`src/rtl/uart_pkg.sv`:
```
// Shared UART definitions: receiver/transmitter FSM state encoding and parity-type constants.
// Latency: n/a (types and constants only).
// Backpressure: n/a.
package uart_pkg;

  // Frame phases, shared with the transmitter so both sides decode the same encoding.
  typedef enum logic [2:0] {
    IDLE   = 3'd0,
    START  = 3'd1,
    DATA   = 3'd2,
    PARITY = 3'd3,
    STOP   = 3'd4
  } uart_state_t;

  // PAR_TYP encodings.
  localparam logic PAR_EVEN = 1'b0;
  localparam logic PAR_ODD  = 1'b1;

endpackage

```
`src/rtl/uart_rx_sampler.sv`:
```
// Mid-bit 2-of-3 majority voter: samples rx_s at P/2-1, P/2 and P/2+1 within each bit period.
// Latency: voted is valid from edge P/2+1 (combinational on the third sample) until the bit ends.
// Backpressure: none; it follows the bit timing set by edge_cnt.
//
// Ports:
//   CLK, RST  - clock and asynchronous active-low reset
//   rx_s      - synchronized serial line
//   edge_cnt  - position within the current bit, 0..P-1
//   P         - captured prescale (clock cycles per bit)
//   voted     - majority value of the three mid-bit samples
module uart_rx_sampler #(
  parameter int PRESCALE_W = 6
) (
  input  logic                  CLK,
  input  logic                  RST,
  input  logic                  rx_s,
  input  logic [PRESCALE_W-1:0] edge_cnt,
  input  logic [PRESCALE_W-1:0] P,
  output logic                  voted
);

  localparam logic [PRESCALE_W-1:0] ONE = PRESCALE_W'(1);

  logic [PRESCALE_W-1:0] mid_idx;
  logic [PRESCALE_W-1:0] lo_idx;
  logic [PRESCALE_W-1:0] hi_idx;
  logic                  s_lo;
  logic                  s_mid;
  logic                  s_hi;
  logic                  third;

  assign mid_idx = P >> 1;
  assign lo_idx  = mid_idx - ONE;
  assign hi_idx  = mid_idx + ONE;

  always_ff @(posedge CLK or negedge RST) begin
    if (!RST) begin
      s_lo  <= 1'b1;
      s_mid <= 1'b1;
      s_hi  <= 1'b1;
    end else begin
      if (edge_cnt == lo_idx)  s_lo  <= rx_s;
      if (edge_cnt == mid_idx) s_mid <= rx_s;
      if (edge_cnt == hi_idx)  s_hi  <= rx_s;
    end
  end

  // At P=4 the third sample lands on the last edge of the bit, where the FSM
  // already needs the decision, so the live line value is used on that edge.
  assign third = (edge_cnt == hi_idx) ? rx_s : s_hi;
  assign voted = (s_lo & s_mid) | (s_lo & third) | (s_mid & third);

endmodule

```
`src/rtl/uart_rx.sv`:
```
// UART receiver: start detect, majority-voted bits, LSB-first deserializer, optional parity, stop check.
// Latency: result pulse N*P-1 cycles after the start-edge detection cycle (N = DATA_WIDTH+2+PAR_EN).
// Backpressure: none; every pulse lasts one cycle and P_DATA holds until the next good frame.
//
// Ports:
//   CLK, RST           - clock and asynchronous active-low reset
//   RX_IN              - asynchronous serial line, idles high
//   Prescale           - clock cycles per bit (4..2^PRESCALE_W-1)
//   PAR_EN, PAR_TYP    - parity present / odd parity
//   P_DATA, Data_Valid - received word and its one-cycle strobe
//   Par_Err, Stp_Err   - one-cycle error strobes
module uart_rx
  import uart_pkg::*;
#(
  parameter int DATA_WIDTH = 8,
  parameter int PRESCALE_W = 6
) (
  input  logic                  CLK,
  input  logic                  RST,
  input  logic                  RX_IN,
  input  logic [PRESCALE_W-1:0] Prescale,
  input  logic                  PAR_EN,
  input  logic                  PAR_TYP,
  output logic [DATA_WIDTH-1:0] P_DATA,
  output logic                  Data_Valid,
  output logic                  Par_Err,
  output logic                  Stp_Err
);

  localparam int                    BC_W    = (DATA_WIDTH > 1) ? $clog2(DATA_WIDTH) : 1;
  localparam logic [BC_W-1:0]       BC_LAST = BC_W'(DATA_WIDTH - 1);
  localparam logic [BC_W-1:0]       BC_ONE  = BC_W'(1);
  localparam logic [PRESCALE_W-1:0] EC_ONE  = PRESCALE_W'(1);

  uart_state_t state;
  uart_state_t nxt_state;

  logic                  rx_meta;
  logic                  rx_s;
  logic                  armed;
  logic [PRESCALE_W-1:0] p_cap;
  logic                  par_en_q;
  logic                  par_typ_q;
  logic [PRESCALE_W-1:0] edge_cnt;
  logic [BC_W-1:0]       bit_cnt;
  logic [DATA_WIDTH-1:0] shreg;
  logic                  par_pend;
  logic                  voted;
  logic                  wrap;
  logic                  par_exp;

  logic start_frame;
  logic shift_en;
  logic par_chk;
  logic dv_set;
  logic pe_set;
  logic se_set;

  // Two-flop synchronizer; reset high so a reset never looks like a start edge.
  always_ff @(posedge CLK or negedge RST) begin
    if (!RST) begin
      rx_meta <= 1'b1;
      rx_s    <= 1'b1;
    end else begin
      rx_meta <= RX_IN;
      rx_s    <= rx_meta;
    end
  end

  uart_rx_sampler #(
    .PRESCALE_W(PRESCALE_W)
  ) u_sampler (
    .CLK      (CLK),
    .RST      (RST),
    .rx_s     (rx_s),
    .edge_cnt (edge_cnt),
    .P        (p_cap),
    .voted    (voted)
  );

  assign wrap    = (edge_cnt == (p_cap - EC_ONE));
  assign par_exp = (^shreg) ^ (par_typ_q == PAR_ODD);

  always_ff @(posedge CLK or negedge RST) begin
    if (!RST) state <= IDLE;
    else      state <= nxt_state;
  end

  always_comb begin
    nxt_state   = state;
    start_frame = 1'b0;
    shift_en    = 1'b0;
    par_chk     = 1'b0;
    dv_set      = 1'b0;
    pe_set      = 1'b0;
    se_set      = 1'b0;
    case (state)
      IDLE: begin
        if (armed && !rx_s) begin
          nxt_state   = START;
          start_frame = 1'b1;
        end
      end
      START: begin
        // A start bit that votes high was a glitch: drop it silently.
        if (wrap) nxt_state = voted ? IDLE : DATA;
      end
      DATA: begin
        if (wrap) begin
          shift_en = 1'b1;
          if (bit_cnt == BC_LAST) nxt_state = par_en_q ? PARITY : STOP;
        end
      end
      PARITY: begin
        if (wrap) begin
          par_chk   = 1'b1;
          nxt_state = STOP;
        end
      end
      STOP: begin
        if (wrap) begin
          nxt_state = IDLE;
          // Framing error outranks parity error; only a clean frame delivers data.
          if (!voted)        se_set = 1'b1;
          else if (par_pend) pe_set = 1'b1;
          else               dv_set = 1'b1;
        end
      end
      default: nxt_state = IDLE;
    endcase
  end

  // Counters, frame settings and deserializer.
  always_ff @(posedge CLK or negedge RST) begin
    if (!RST) begin
      p_cap     <= '0;
      par_en_q  <= 1'b0;
      par_typ_q <= 1'b0;
      edge_cnt  <= '0;
      bit_cnt   <= '0;
      shreg     <= '0;
      par_pend  <= 1'b0;
    end else begin
      if (start_frame) begin
        // The detection cycle is edge 0 of the start bit, so counting resumes at 1.
        p_cap     <= Prescale;
        par_en_q  <= PAR_EN;
        par_typ_q <= PAR_TYP;
        edge_cnt  <= EC_ONE;
        bit_cnt   <= '0;
        par_pend  <= 1'b0;
      end else if (state != IDLE) begin
        edge_cnt <= wrap ? '0 : edge_cnt + EC_ONE;
      end
      if (shift_en) begin
        shreg   <= {voted, shreg[DATA_WIDTH-1:1]};
        bit_cnt <= (bit_cnt == BC_LAST) ? '0 : bit_cnt + BC_ONE;
      end
      if (par_chk && (voted != par_exp)) par_pend <= 1'b1;
      if (dv_set || pe_set || se_set)    par_pend <= 1'b0;
    end
  end

  // Registered result strobes and held output word.
  always_ff @(posedge CLK or negedge RST) begin
    if (!RST) begin
      P_DATA     <= '0;
      Data_Valid <= 1'b0;
      Par_Err    <= 1'b0;
      Stp_Err    <= 1'b0;
    end else begin
      Data_Valid <= dv_set;
      Par_Err    <= pe_set;
      Stp_Err    <= se_set;
      if (dv_set) P_DATA <= shreg;
    end
  end

  // After a framing error the line must be seen high before the next start
  // is accepted, so a held-low break reports a single Stp_Err.
  always_ff @(posedge CLK or negedge RST) begin
    if (!RST) begin
      armed <= 1'b1;
    end else if (se_set) begin
      armed <= 1'b0;
    end else if ((state == IDLE) && rx_s) begin
      armed <= 1'b1;
    end
  end

endmodule

```
`config.mk`:
```
export PLATFORM = asap7
export DESIGN_NAME = uart_rx
export DESIGN_NICKNAME = d
export VERILOG_FILES = /design/src/rtl/uart_pkg.sv /design/src/rtl/uart_rx_sampler.sv /design/src/rtl/uart_rx.sv
export SDC_FILE = /design/constraint.sdc
export NUM_CORES = 1
export LEC_CHECK = 0
export BUFFER_PORTS_ARGS = -buffer_cell BUFx4_ASAP7_75t_R
export CAP_MARGIN = 25
export CORE_MARGIN = 0.5
export CORE_UTILIZATION = 65
export CORNER = WC
export DETAILED_ROUTE_END_ITERATION = 10
export PLACE_DENSITY = 0.84
export SYNTH_ARGS = -nofsm -noshare
export SYNTH_HDL_FRONTEND = slang
export SYNTH_SLANG_ARGS = --single-unit
```
`constraint.sdc`:
```
# times in ps, capacitances in fF
create_clock -name CLK -period 935 [get_ports CLK]
set_clock_uncertainty 15 [all_clocks]
set_input_delay 46.75 -clock CLK [delete_from_list [all_inputs] [get_ports CLK]]
set_output_delay 46.75 -clock CLK [all_outputs]
set_load 0.5 [all_outputs]
```
==> impl_summary.md, run 1 <==
Die
The horizontal extent of the die is 8.95 µm. The initial utilization of the core area, before any placement, comes to 0.665. The core region is 61.7 µm².

The die height is 8.95 µm. The count of standard-cell rows is 29. The die covers 80.1 µm². The top-level I/O count is 22.

Pwr
For this design the ratio of total power to cell area is 5810 nW/µm². The leakage power figure is 481 nW. The share of total power dissipated in combinational logic is 0.578.

The internal power is ~0.17 mW. The analysis attributes to net switching a power of 0.110 mW. The switching share of power is 0.393.

The proportion of power drawn by the clock network is 0.087. The share of total power dissipated in sequential elements is 0.335. VDD sags by at most ~0.0014 V.

Drt
The number of DRC violations after detailed-routing iteration 0 is between 70 and 80. The mean routed wirelength per cell is 1.51 µm. In the final routing, the length of wire on M2 measures 250 µm. After detailed routing, the M4 layer carries 56 µm of wire. The M3 routed wirelength is ~320 µm. For this run, the detailed router's first-pass iteration total came to 2. The routed layout has 2689 vias.

After detailed routing, the number of remaining DRC violations is 0. Wires add up to about 640 µm. The post-route antenna net violation count is 0. After detailed routing, the number of vias per cell comes to roughly 6.3.

Placed design
Detailed placement ended at an HPWL of 461 µm. After detailed placement, the design holds a cell count of 394. At the end of routability-driven placement, the weighted congestion stood at around 0.54. The count of buffers added on input and output ports is 21.

GRT
The busiest layer in global routing is M2. The via count of the first global-routing pass was 2303. The first global-routing pass estimated 1060 µm of wire.

For this run, global-route usage on M4 was measured as 0.0237. Across every metal layer, demand over resource in global routing totals 0.105. The M2 routing resource usage after global routing is 0.272. The total grt overflow is 0. The M3 capacity usage during global routing is 0.199. The largest net degree at the start of global routing is 41.

Worst setup path
The peak fanout along the critical path is 16. The register-to-register setup slack is ~280 ps. The nature of the critical path endpoint is a register. The type of the setup path with the least slack is reg -> reg. The startpoint kind of the worst setup timing path is a register. The data required time at the worst endpoint is 979 ps. For the worst setup path, the data arrival time is 702 ps.

Finish
The library cells used most frequently in the layout, excluding fill and tap cells, are 46 x DFFASRHQNx1_ASAP7_75t_R, 46 x TIEHIx1_ASAP7_75t_R, 32 x INVx1_ASAP7_75t_R. The net count of the finished layout is roughly 380. The finished layout holds 425 standard cells, fillers aside. The synthesis-to-layout area growth is 16.9%. The proportion of layout cells with a drive suffix above 1 is 0.332. The antenna cell count is 0.

Clock network
After clock tree synthesis, the clock-pin slew on the worst setup and hold paths is 67 ps. The maximum level of the CTS H-tree is 2. Clock tree synthesis selected as its root buffer the cell BUFx2_ASAP7_75t_R. The number of setup buffers added after CTS is 0.

The tree built by TritonCTS fans out to 46 sinks. In this run the deepest clock path goes through 2 buffers. Buffers inserted to repair hold after CTS numbered 18.

The source-to-sink clock delay at the later pin of the worst-skew pair is 84 ps. Clock tree synthesis inserted a total of 5 buffers. The CTS tree is done.

Logic synthesis
The cell count after synthesis is 284. For this run, the number of Yosys warnings is 1. The share of the yosys chip area belonging to registers is 0.425. After synthesis the netlist holds a flip-flop and latch count of 46. After synthesis the cells add up to 41.1 µm². The post-synthesis area per instance is 0.145 µm². After synthesis, the netlist uses 33 different library cells.

Outcome
The flow ran to the end, and the final reports show no timing, DRC or antenna violations.

STA
The maximum clock frequency is 1520 MHz. Measured against its own limit, the worst slew margin works out to 0.445. The final hold violation count came to 0. The setup TNS is 0 ps. For the pin with the worst max-slew slack, the measured transition is 178 ps. The final setup violation count is 0.

Setup repair after global routing left no endpoint under its margin. After layout, the minimum clock period comes to between 600 and 700 ps. Dividing the final minimum period by the clock period gives 0.704. The final-report max-slew violation count is 0.

Job
The tool flagged a number of max-cap violations equal to 0.

Min path
In this run the worst hold path is classified as in -> async.
[sequential cells by signal, indices dropped and copies added, names as in the netlist, 3 cells and up]
signal	cells
p_cap	6
P_DATA	8
bit_cnt	3
edge_cnt	6
shreg	8
state	3
[Yosys cell counts]
cell / instances / area, µm²
INVx4_ASAP7_75t_R: 1 / 0.0875
NOR3x1_ASAP7_75t_R: 1 / 0.160
AND3x1_ASAP7_75t_R: 20 / 1.75
NOR2x1_ASAP7_75t_R: 17 / 1.49
OA21x2_ASAP7_75t_R: 6 / 0.612
AO221x1_ASAP7_75t_R: 1 / 0.146
OA221x2_ASAP7_75t_R: 1 / 0.233
BUFx3_ASAP7_75t_R: 4 / 0.350
INVx1_ASAP7_75t_R: 32 / 1.40
XOR2x2_ASAP7_75t_R: 6 / 0.962
OR2x2_ASAP7_75t_R: 11 / 0.962
BUFx2_ASAP7_75t_R: 7 / 0.510
NAND3x1_ASAP7_75t_R: 1 / 0.160
OR3x1_ASAP7_75t_R: 7 / 0.612
XNOR2x2_ASAP7_75t_R: 20 / 3.21
BUFx6f_ASAP7_75t_R: 4 / 0.583
AO31x2_ASAP7_75t_R: 2 / 0.467
AND2x4_ASAP7_75t_R: 1 / 0.146
NAND2x1_ASAP7_75t_R: 12 / 1.05
OA211x2_ASAP7_75t_R: 3 / 0.350
TIEHIx1_ASAP7_75t_R: 1 / 0.0437
AO21x1_ASAP7_75t_R: 14 / 1.22
OAI21x1_ASAP7_75t_R: 7 / 0.816
AOI21x1_ASAP7_75t_R: 25 / 2.92
AND2x2_ASAP7_75t_R: 16 / 1.40
DFFASRHQNx1_ASAP7_75t_R: 46 / 17.4
OR4x1_ASAP7_75t_R: 5 / 0.510
AO32x1_ASAP7_75t_R: 4 / 0.467
AND3x2_ASAP7_75t_R: 1 / 0.102
AND4x1_ASAP7_75t_R: 5 / 0.510
OA22x2_ASAP7_75t_R: 1 / 0.146
OAI22x1_ASAP7_75t_R: 1 / 0.146
OR5x1_ASAP7_75t_R: 1 / 0.117
[metrics by stage]
step / area [µm²] / setup slack, ps / hold WS [ps] / power, mW / util
floorplan: 43.0 / 394 / -11.1 / 0.239 / -
global placement: 45.5 / 303 / 50.2 / 0.252 / 0.737
detailed placement: 45.5 / 295 / 50.5 / 0.254 / 0.737
CTS: 47.6 / 282 / 0.136 / 0.279 / 0.772
global route: 48.0 / 262 / 2.95 / 0.290 / 0.778
finish: 48.0 / 276 / 5.30 / 0.279 / 0.778
[path summary, 6_finish.rpt]
check,start,depth (start not counted),endpoint
worst min register to register,rx_meta,1,rx_s
worst min-delay path,RST,4,armed
max in group asynchronous,RST,5,p_cap[2]
worst max-delay path,p_cap[1],7,state[1]
min in group CLK,RX_IN,4,rx_meta
worst max register to register,p_cap[1],7,state[1]
[final cells by class]
| cell class | count | area [µm²] |
|---|---|---|
| repair buffers | 45 | 3.97 |
| tie cells | 46 | 2.01 |
| fillers | 317 | 13.7 |
| well taps | 58 | 1.69 |
| flip-flops and latches | 46 | 17.4 |
| clock inverters | 2 | 0.190 |
| inverters | 33 | 1.49 |
| multi-input cells | 189 | 20.7 |
| clock buffers | 6 | 0.569 |
[power by group through the flow]
stage / registers (mW) / clock network (mW) / logic (mW)
after floorplan: 0.0812 / 0 / 0.158
after global placement: 0.0941 / 0 / 0.158
after detailed placement: 0.0945 / 0 / 0.160
after CTS: 0.0933 / 0.0245 / 0.161
after global routing: 0.0952 / 0.0258 / 0.169
final: 0.0936 / 0.0242 / 0.161
[worst max-delay path, cell delays in order (launching register included)]
cell and delay [ps]:
DFFASRHQNx1_ASAP7_75t_R 173, AND4x1_ASAP7_75t_R 87, XNOR2x2_ASAP7_75t_R 61, OA221x2_ASAP7_75t_R 61, NOR3x1_ASAP7_75t_R 76, OA21x2_ASAP7_75t_R 78, AND4x1_ASAP7_75t_R 50, AO21x1_ASAP7_75t_R 29
[layer usage]
layer,vias to the layer above,part of all wire
M4,15,0.088
M6,0,0
M2,1471,0.39
M3,146,0.50
M1,1057,-
M7,-,0
M5,0,0.017
[cells by family after synthesis]
family / Yosys count / share of synthesized area
AND/OR/NAND/NOR: 98 / 0.218
buffers and inverters: 48 / 0.0714
flip-flops: 46 / 0.425
other: 1 / 0.00106
AO/OA/AOI/OAI: 65 / 0.183
XOR/XNOR: 26 / 0.102
(Power assumes the default switching activity.)
==> inputs of run 2 (changes only) <==
- CORE_UTILIZATION: 65 -> 55
- PLACE_DENSITY: 0.84 -> 0.75
- clock period: 935 -> 556 ps (I/O delays scaled with it)
==> run 2 against run 1 <==
Against the previous run: hold slack better by 3.7 ps; design area increased by 2.7%; sequential share of layout area decreased by 0.97 points; largest cell class unchanged; total power rose by 71%; routed wire length rose by 7.5%; fmax grew 21%; largest power group unchanged; highest routed layer unchanged; critical endpoint unchanged.
==> impl_summary.md, run 2 (same netlist as run 1, synthesis figures left out) <==
Drt
The first routing iteration left 69 violations. The detailed router placed 2808 vias in this run. The number of optimization iterations in the first detailed-route pass is 4. The number of vias per cell is 6.28. After detailed routing, the number of remaining DRC violations is 0. The mean routed wirelength per cell is 1.54 µm. The final layout contains routed wiring with a total length of 688 µm. In this run the remaining antenna-violating nets after routing total 0.

Pwr
The power density over cell area is 9690 nW/µm². The design draws 0.478 mW. IR analysis of the VDD net gives a maximum drop of 0.00226 V. The leakage power figure is about 500 nW.

Worst setup path
The worst setup path is of the reg -> reg kind. The data required time at the worst endpoint is 599 ps. The peak fanout along the critical path is 15. The worst setup path is launched from a register. The nature of the critical path endpoint is a register. The arrival time at the worst endpoint is 588 ps.

GRT
The global-route wire length before repair is roughly 1200 µm. The largest net degree at the start of global routing is 41. The combined global-route utilization of all metal layers is 0.101. The total grt overflow is 0. The via count of the first global-routing pass is roughly 2600.

Clock network
The tree is rooted in a BUFx2_ASAP7_75t_R. The clock passes through at most 2 buffers. In this run the post-CTS setup repair buffer count came out at 0. At the later pin of the worst-skew pair, clock insertion delay measures 85 ps.

The clock tree synthesis step divided the H-tree into 2 levels. The register clock-pin slew on the reported worst setup and hold paths is 64 ps. Clock tree synthesis found a total of 46 sinks.

The total clock buffers created by CTS is 5. The CTS tree is done.

Die
For this configuration, the core starts out at a cell density of 0.572. The placeable core region is 71.9 µm². In this run the core area contains 31 standard-cell rows.

The die covers 92.9 µm². The die height is 9.64 µm. For this design the top-level I/O count stands at 22. The horizontal extent of the die is 9.64 µm.

Finish
The utilization after layout is 0.686. The footprint of the flip-flops and latches is 17.4 µm². The layout net count is 395.

The repair_antennas step left the layout with diodes totalling 0. Leaving out fill and tap cells, the most frequent cells in the layout are 46 x DFFASRHQNx1_ASAP7_75t_R, 46 x TIEHIx1_ASAP7_75t_R, 44 x BUFx2_ASAP7_75t_R. The combined area of the multi-input logic cells is 20.7 µm². Fill cells in the final layout number 408. The synthesis-to-layout area growth is 20.1%. Once layout is complete, the cells apart from fillers number about 450.

In the final layout, the registers with the most flip-flops are P_DATA x8, shreg x8. The proportion of layout cells with a drive suffix above 1 is 0.364. The final instance area is 49.3 µm².

Placed design
Summing all placed instances gives a cell area of 46.9 µm². The HPWL after detailed placement is 518 µm. The count of input and output buffers is 21. The pre-CTS setup slack is roughly 30 ps.

The number of placed instances, taps included, is 415. The congestion estimate from routability-driven global placement came to 0.516.

Job
Max-cap violations in this run came to 0.

STA
The slew of the pin with the lowest slew margin is about 140 ps. Setup violations remaining at the end of the flow were counted as 0. The setup TNS is 0 ps. For the finished layout, the period the worst path requires is roughly 540 ps. Headroom to the max-slew limit came out at 0.566.

The setup slack after layout is 11.4 ps. Hold timing on the final database bottoms out at a slack of 8.97 ps. Setup repair after global routing left no endpoint under its margin. The maximum clock frequency is between 1500 and 2000 MHz. Dividing the final minimum period by the clock period gives 0.979.

The final hold violation count is 0. The final-report max-slew violation count was 0.

Outcome
The run finished with clean final reports.

Min path
The tightest min-delay check is of the in -> reg type.
==> run 2: cell count changes in the layout (fill, tap and decap cells not counted) <==
cell,delta
BUFx3_ASAP7_75t_R,+3
BUFx2_ASAP7_75t_R,+16
INVx6_ASAP7_75t_R,-1
BUFx10_ASAP7_75t_R,-1
INVx4_ASAP7_75t_R,+1
==> run 2: metal layers <==
metal | up-vias | routed length (µm) | share of wire | global-route usage
M5 | 0 | 11 | 0.016 | 0.0208
M6 | 0 | 0 | 0 | 0
M7 | - | 0 | 0 | 0
M2 | 1561 | 287 | 0.42 | 0.260
M4 | 15 | 54 | 0.078 | 0.0204
M3 | 139 | 334 | 0.49 | 0.197
M1 | 1093 | - | - | -
==> run 2: timing repair <==
action,4_1_cts,5_1_grt
setup endpoints to repair,0,0
hold endpoints to repair,55,0
hold buffers,24,0
==> run 2: power by group <==
group	switching, mW	internal (mW)
sequential	0.0341	0.108
combinational	0.130	0.171
clock	0.0246	0.0100
==> run 2: final timing paths <==
path                       startpoint               to  slack [ps]  cells after the start
setup / recovery             p_cap[1]         state[1]          11                      8
hold / removal                  RX_IN          rx_meta           9                      4
setup reg to reg             p_cap[1]         state[1]          11                      8
hold reg to reg               rx_meta             rx_s          53                      1
max in group asynchronous         RST  u_sampler.s_mid         452                      5
min in group asynchronous         RST         p_cap[1]          20                      5
==> run 2: critical path, cell delays in order (launching register included) <==
cell and delay, ps:
DFFASRHQNx1_ASAP7_75t_R 108, BUFx3_ASAP7_75t_R 54, XOR2x2_ASAP7_75t_R 48, OR3x1_ASAP7_75t_R 49, AO31x2_ASAP7_75t_R 36, NOR3x1_ASAP7_75t_R 56
OA21x2_ASAP7_75t_R 69, AND4x1_ASAP7_75t_R 49, AO21x1_ASAP7_75t_R 29
==> run 2: area by class of cell <==
cell class,instances,share of cell area
clock inverters,2,0.00325
flip-flops and latches,46,0.354
multi-input cells,189,0.419
repair buffers,63,0.108
inverters,33,0.0302
clock buffers,6,0.00887
tie cells,46,0.0408
well taps,62,0.0367
==> inputs of run 3 (changes only) <==
- PLACE_DENSITY: 0.75 -> not set
- PLACE_DENSITY_LB_ADDON: not set -> 0.1
==> run 3 against run 2 <==
Against the previous run: utilization grew 1.1 points; worst setup slack lost 7.4 ps; largest power group unchanged; largest cell class unchanged; register-to-register slack lost 7 ps; via count is 1.4% higher; final cell count up 0.89%; sequential cell count unchanged; global-route usage rose by 0.094 points; routed wire length grew 4.1%.
==> impl_summary.md, run 3 (same netlist as run 1, synthesis figures left out) <==
STA
The slew of the pin with the lowest slew margin is 126 ps. The setup TNS is 0 ps. The worst path in the final design needs a cycle of 552 ps, including I/O delays and setup. Final hold analysis gives a worst-case slack of 12.9 ps. The final setup violation count is 0. The post-route clock period utilization is 0.993. The final hold violation count is 0. Measured against its own limit, the worst slew margin works out to 0.606. The setup slack after layout is 3.98 ps. The final-report max-slew violation count came to 0. The maximum clock frequency is 1810 MHz.

Placed design
The total placed instance area is 47.1 µm². The final RePlAce weighted congestion is 0.552. The number of placed instances with taps included is 416. The pre-CTS setup slack is 13.3 ps.

The count of input and output buffers is 21. The HPWL after detailed placement is around 510 µm.

Finish
Once layout is complete, the utilization of the core stands at 0.698. The final instance count without filler cells is 451. The finished cells cover between 50 and 60 µm². In the final design database the tool counted 399 nets. The proportion of layout cells with a drive suffix above 1 is 0.375. The library cells used most frequently in the layout, excluding fill and tap cells, are 46 x DFFASRHQNx1_ASAP7_75t_R, 46 x TIEHIx1_ASAP7_75t_R, 45 x BUFx2_ASAP7_75t_R. From synthesis to final layout, the design area changed by 22.0%. The largest registers in the layout are P_DATA x8, shreg x8.

0 antenna diodes ended up in the layout.

Worst setup path
The startpoint kind of the worst setup timing path is a register. The worst setup path is captured at a register. Of all nets on the critical path, the largest fanout is 5. The type of the setup path with the least slack is reg -> reg. Data arrives at the worst endpoint at 591 ps. STA puts the critical path data required time at around 600 ps.

Clock network
Counting the buffers created by CTS gives 5. The root buffer cell is BUFx2_ASAP7_75t_R. The source-to-sink clock delay at the later pin of the worst-skew pair is 83 ps. TritonCTS built the clock tree. The register clock-pin slew on the reported worst setup and hold paths is 62 ps. The number of buffers between clock root and the deepest sink is 2. The H-tree was split into 2 levels. The number of sinks on the clock net is 46.

Drt
The number of optimization iterations in the first detailed-route pass is 3. The total length of routed wires is 716 µm. Dividing the detail-routed wire length by the instance count gives 1.59 µm.

The count of nets left with antenna violations once routing finished came out at 0. The via count is ~2800. In the routed design, unresolved DRC markers number 0. The number of DRC violations after detailed-routing iteration 0 is 52.

In the routed layout, each cell is associated on average with a via count of around 6.3.

GRT
The via count of the first global-routing pass is 2607. The global-route wire length before repair is between 1000 and 1500 µm. Entering global routing, the biggest net connects 41 pins.

For this run, the total global-route usage over all layers was measured as 0.102. Global routing finished with a remaining overflow of 0.

Pwr
The leakage power figure is around 510 nW. Dividing total power by cell area gives a power density of 9940 nW/µm². The worst-case IR drop observed on VDD is 0.00273 V. The overall power after layout is 0.498 mW.

Die
The die is roughly 9.6 µm tall. For this design the top-level I/O count stands at 22. The initial cell density of the core is 0.572. The die covers around 93 µm². The floorplan has 31 rows. The horizontal extent of the die is 9.64 µm.

The placeable core region is 71.9 µm².

Job
The reported max-cap violation count is 0.

Min path
The path class of the tightest hold or removal check is in -> reg.

Outcome
The run finished with clean final reports.
[run 3: cell types whose count changed in the layout (fill, tap and decap cells not counted)]
cell                previous run  this run
AND3x2_ASAP7_75t_R             1         0
AND3x4_ASAP7_75t_R             0         1
AND4x1_ASAP7_75t_R             5         3
AND4x2_ASAP7_75t_R             0         2
BUFx10_ASAP7_75t_R             0         1
BUFx2_ASAP7_75t_R             44        45
BUFx3_ASAP7_75t_R              3         4
BUFx6f_ASAP7_75t_R             1         3
BUFx8_ASAP7_75t_R              0         1
INVx3_ASAP7_75t_R              1         0
INVx4_ASAP7_75t_R              2         1
[run 3: layout make-up]
type                    instances  area [µm²]
flip-flops and latches         46        17.4
tie cells                      46        2.01
multi-input cells             189        20.8
inverters                      33        1.49
fillers                       373        21.7
repair buffers                 67        5.77
clock buffers                   8       0.816
well taps                      62        1.81
[run 3: what timing repair did]
item / 4_1_cts / 5_1_grt
hold endpoints to repair: 55 / 0
setup buffers: 0 / 3
hold buffers: 24 / 0
setup endpoints to repair: 0 / 9
[run 3: path summary, 6_finish.rpt]
kind	startpoint	endpoint	slack [ps]	depth (start not counted)
worst max-delay path	p_cap[3]	par_pend	4	8
worst min-delay path	Prescale[4]	p_cap[4]	13	4
worst max register to register	p_cap[3]	par_pend	4	8
worst min register to register	rx_meta	rx_s	53	1
max in group asynchronous	RST	armed	451	5
min in group asynchronous	RST	edge_cnt[4]	17	5
[run 3: power by group]
part	total [mW]	leakage (nW)	internal, mW	switching, mW
registers	0.146	97.8	0.108	0.0371
logic	0.310	403	0.180	0.130
clock network	0.0428	13.2	0.0192	0.0236
[run 3: metal layers]
layer  share of wire  global-route usage  routed length [µm]  vias up
M1                 -                   -                   -     1101
M2              0.42               0.269                 302     1583
M3              0.48               0.193                 344      145
M4             0.080              0.0214                  57       17
M5             0.017              0.0203                  12        0
M6                 0                   0                   0        0
M7                 0                   0                   0        -
[run 3: worst max-delay path: stages, from the launching register on]
cell and delay [ps]:
DFFASRHQNx1_ASAP7_75t_R 124, BUFx3_ASAP7_75t_R 42, XNOR2x2_ASAP7_75t_R 58, XNOR2x2_ASAP7_75t_R 45, AND4x2_ASAP7_75t_R 57, AO221x1_ASAP7_75t_R 56, AND3x4_ASAP7_75t_R 51, XNOR2x2_ASAP7_75t_R 57
OAI21x1_ASAP7_75t_R 17
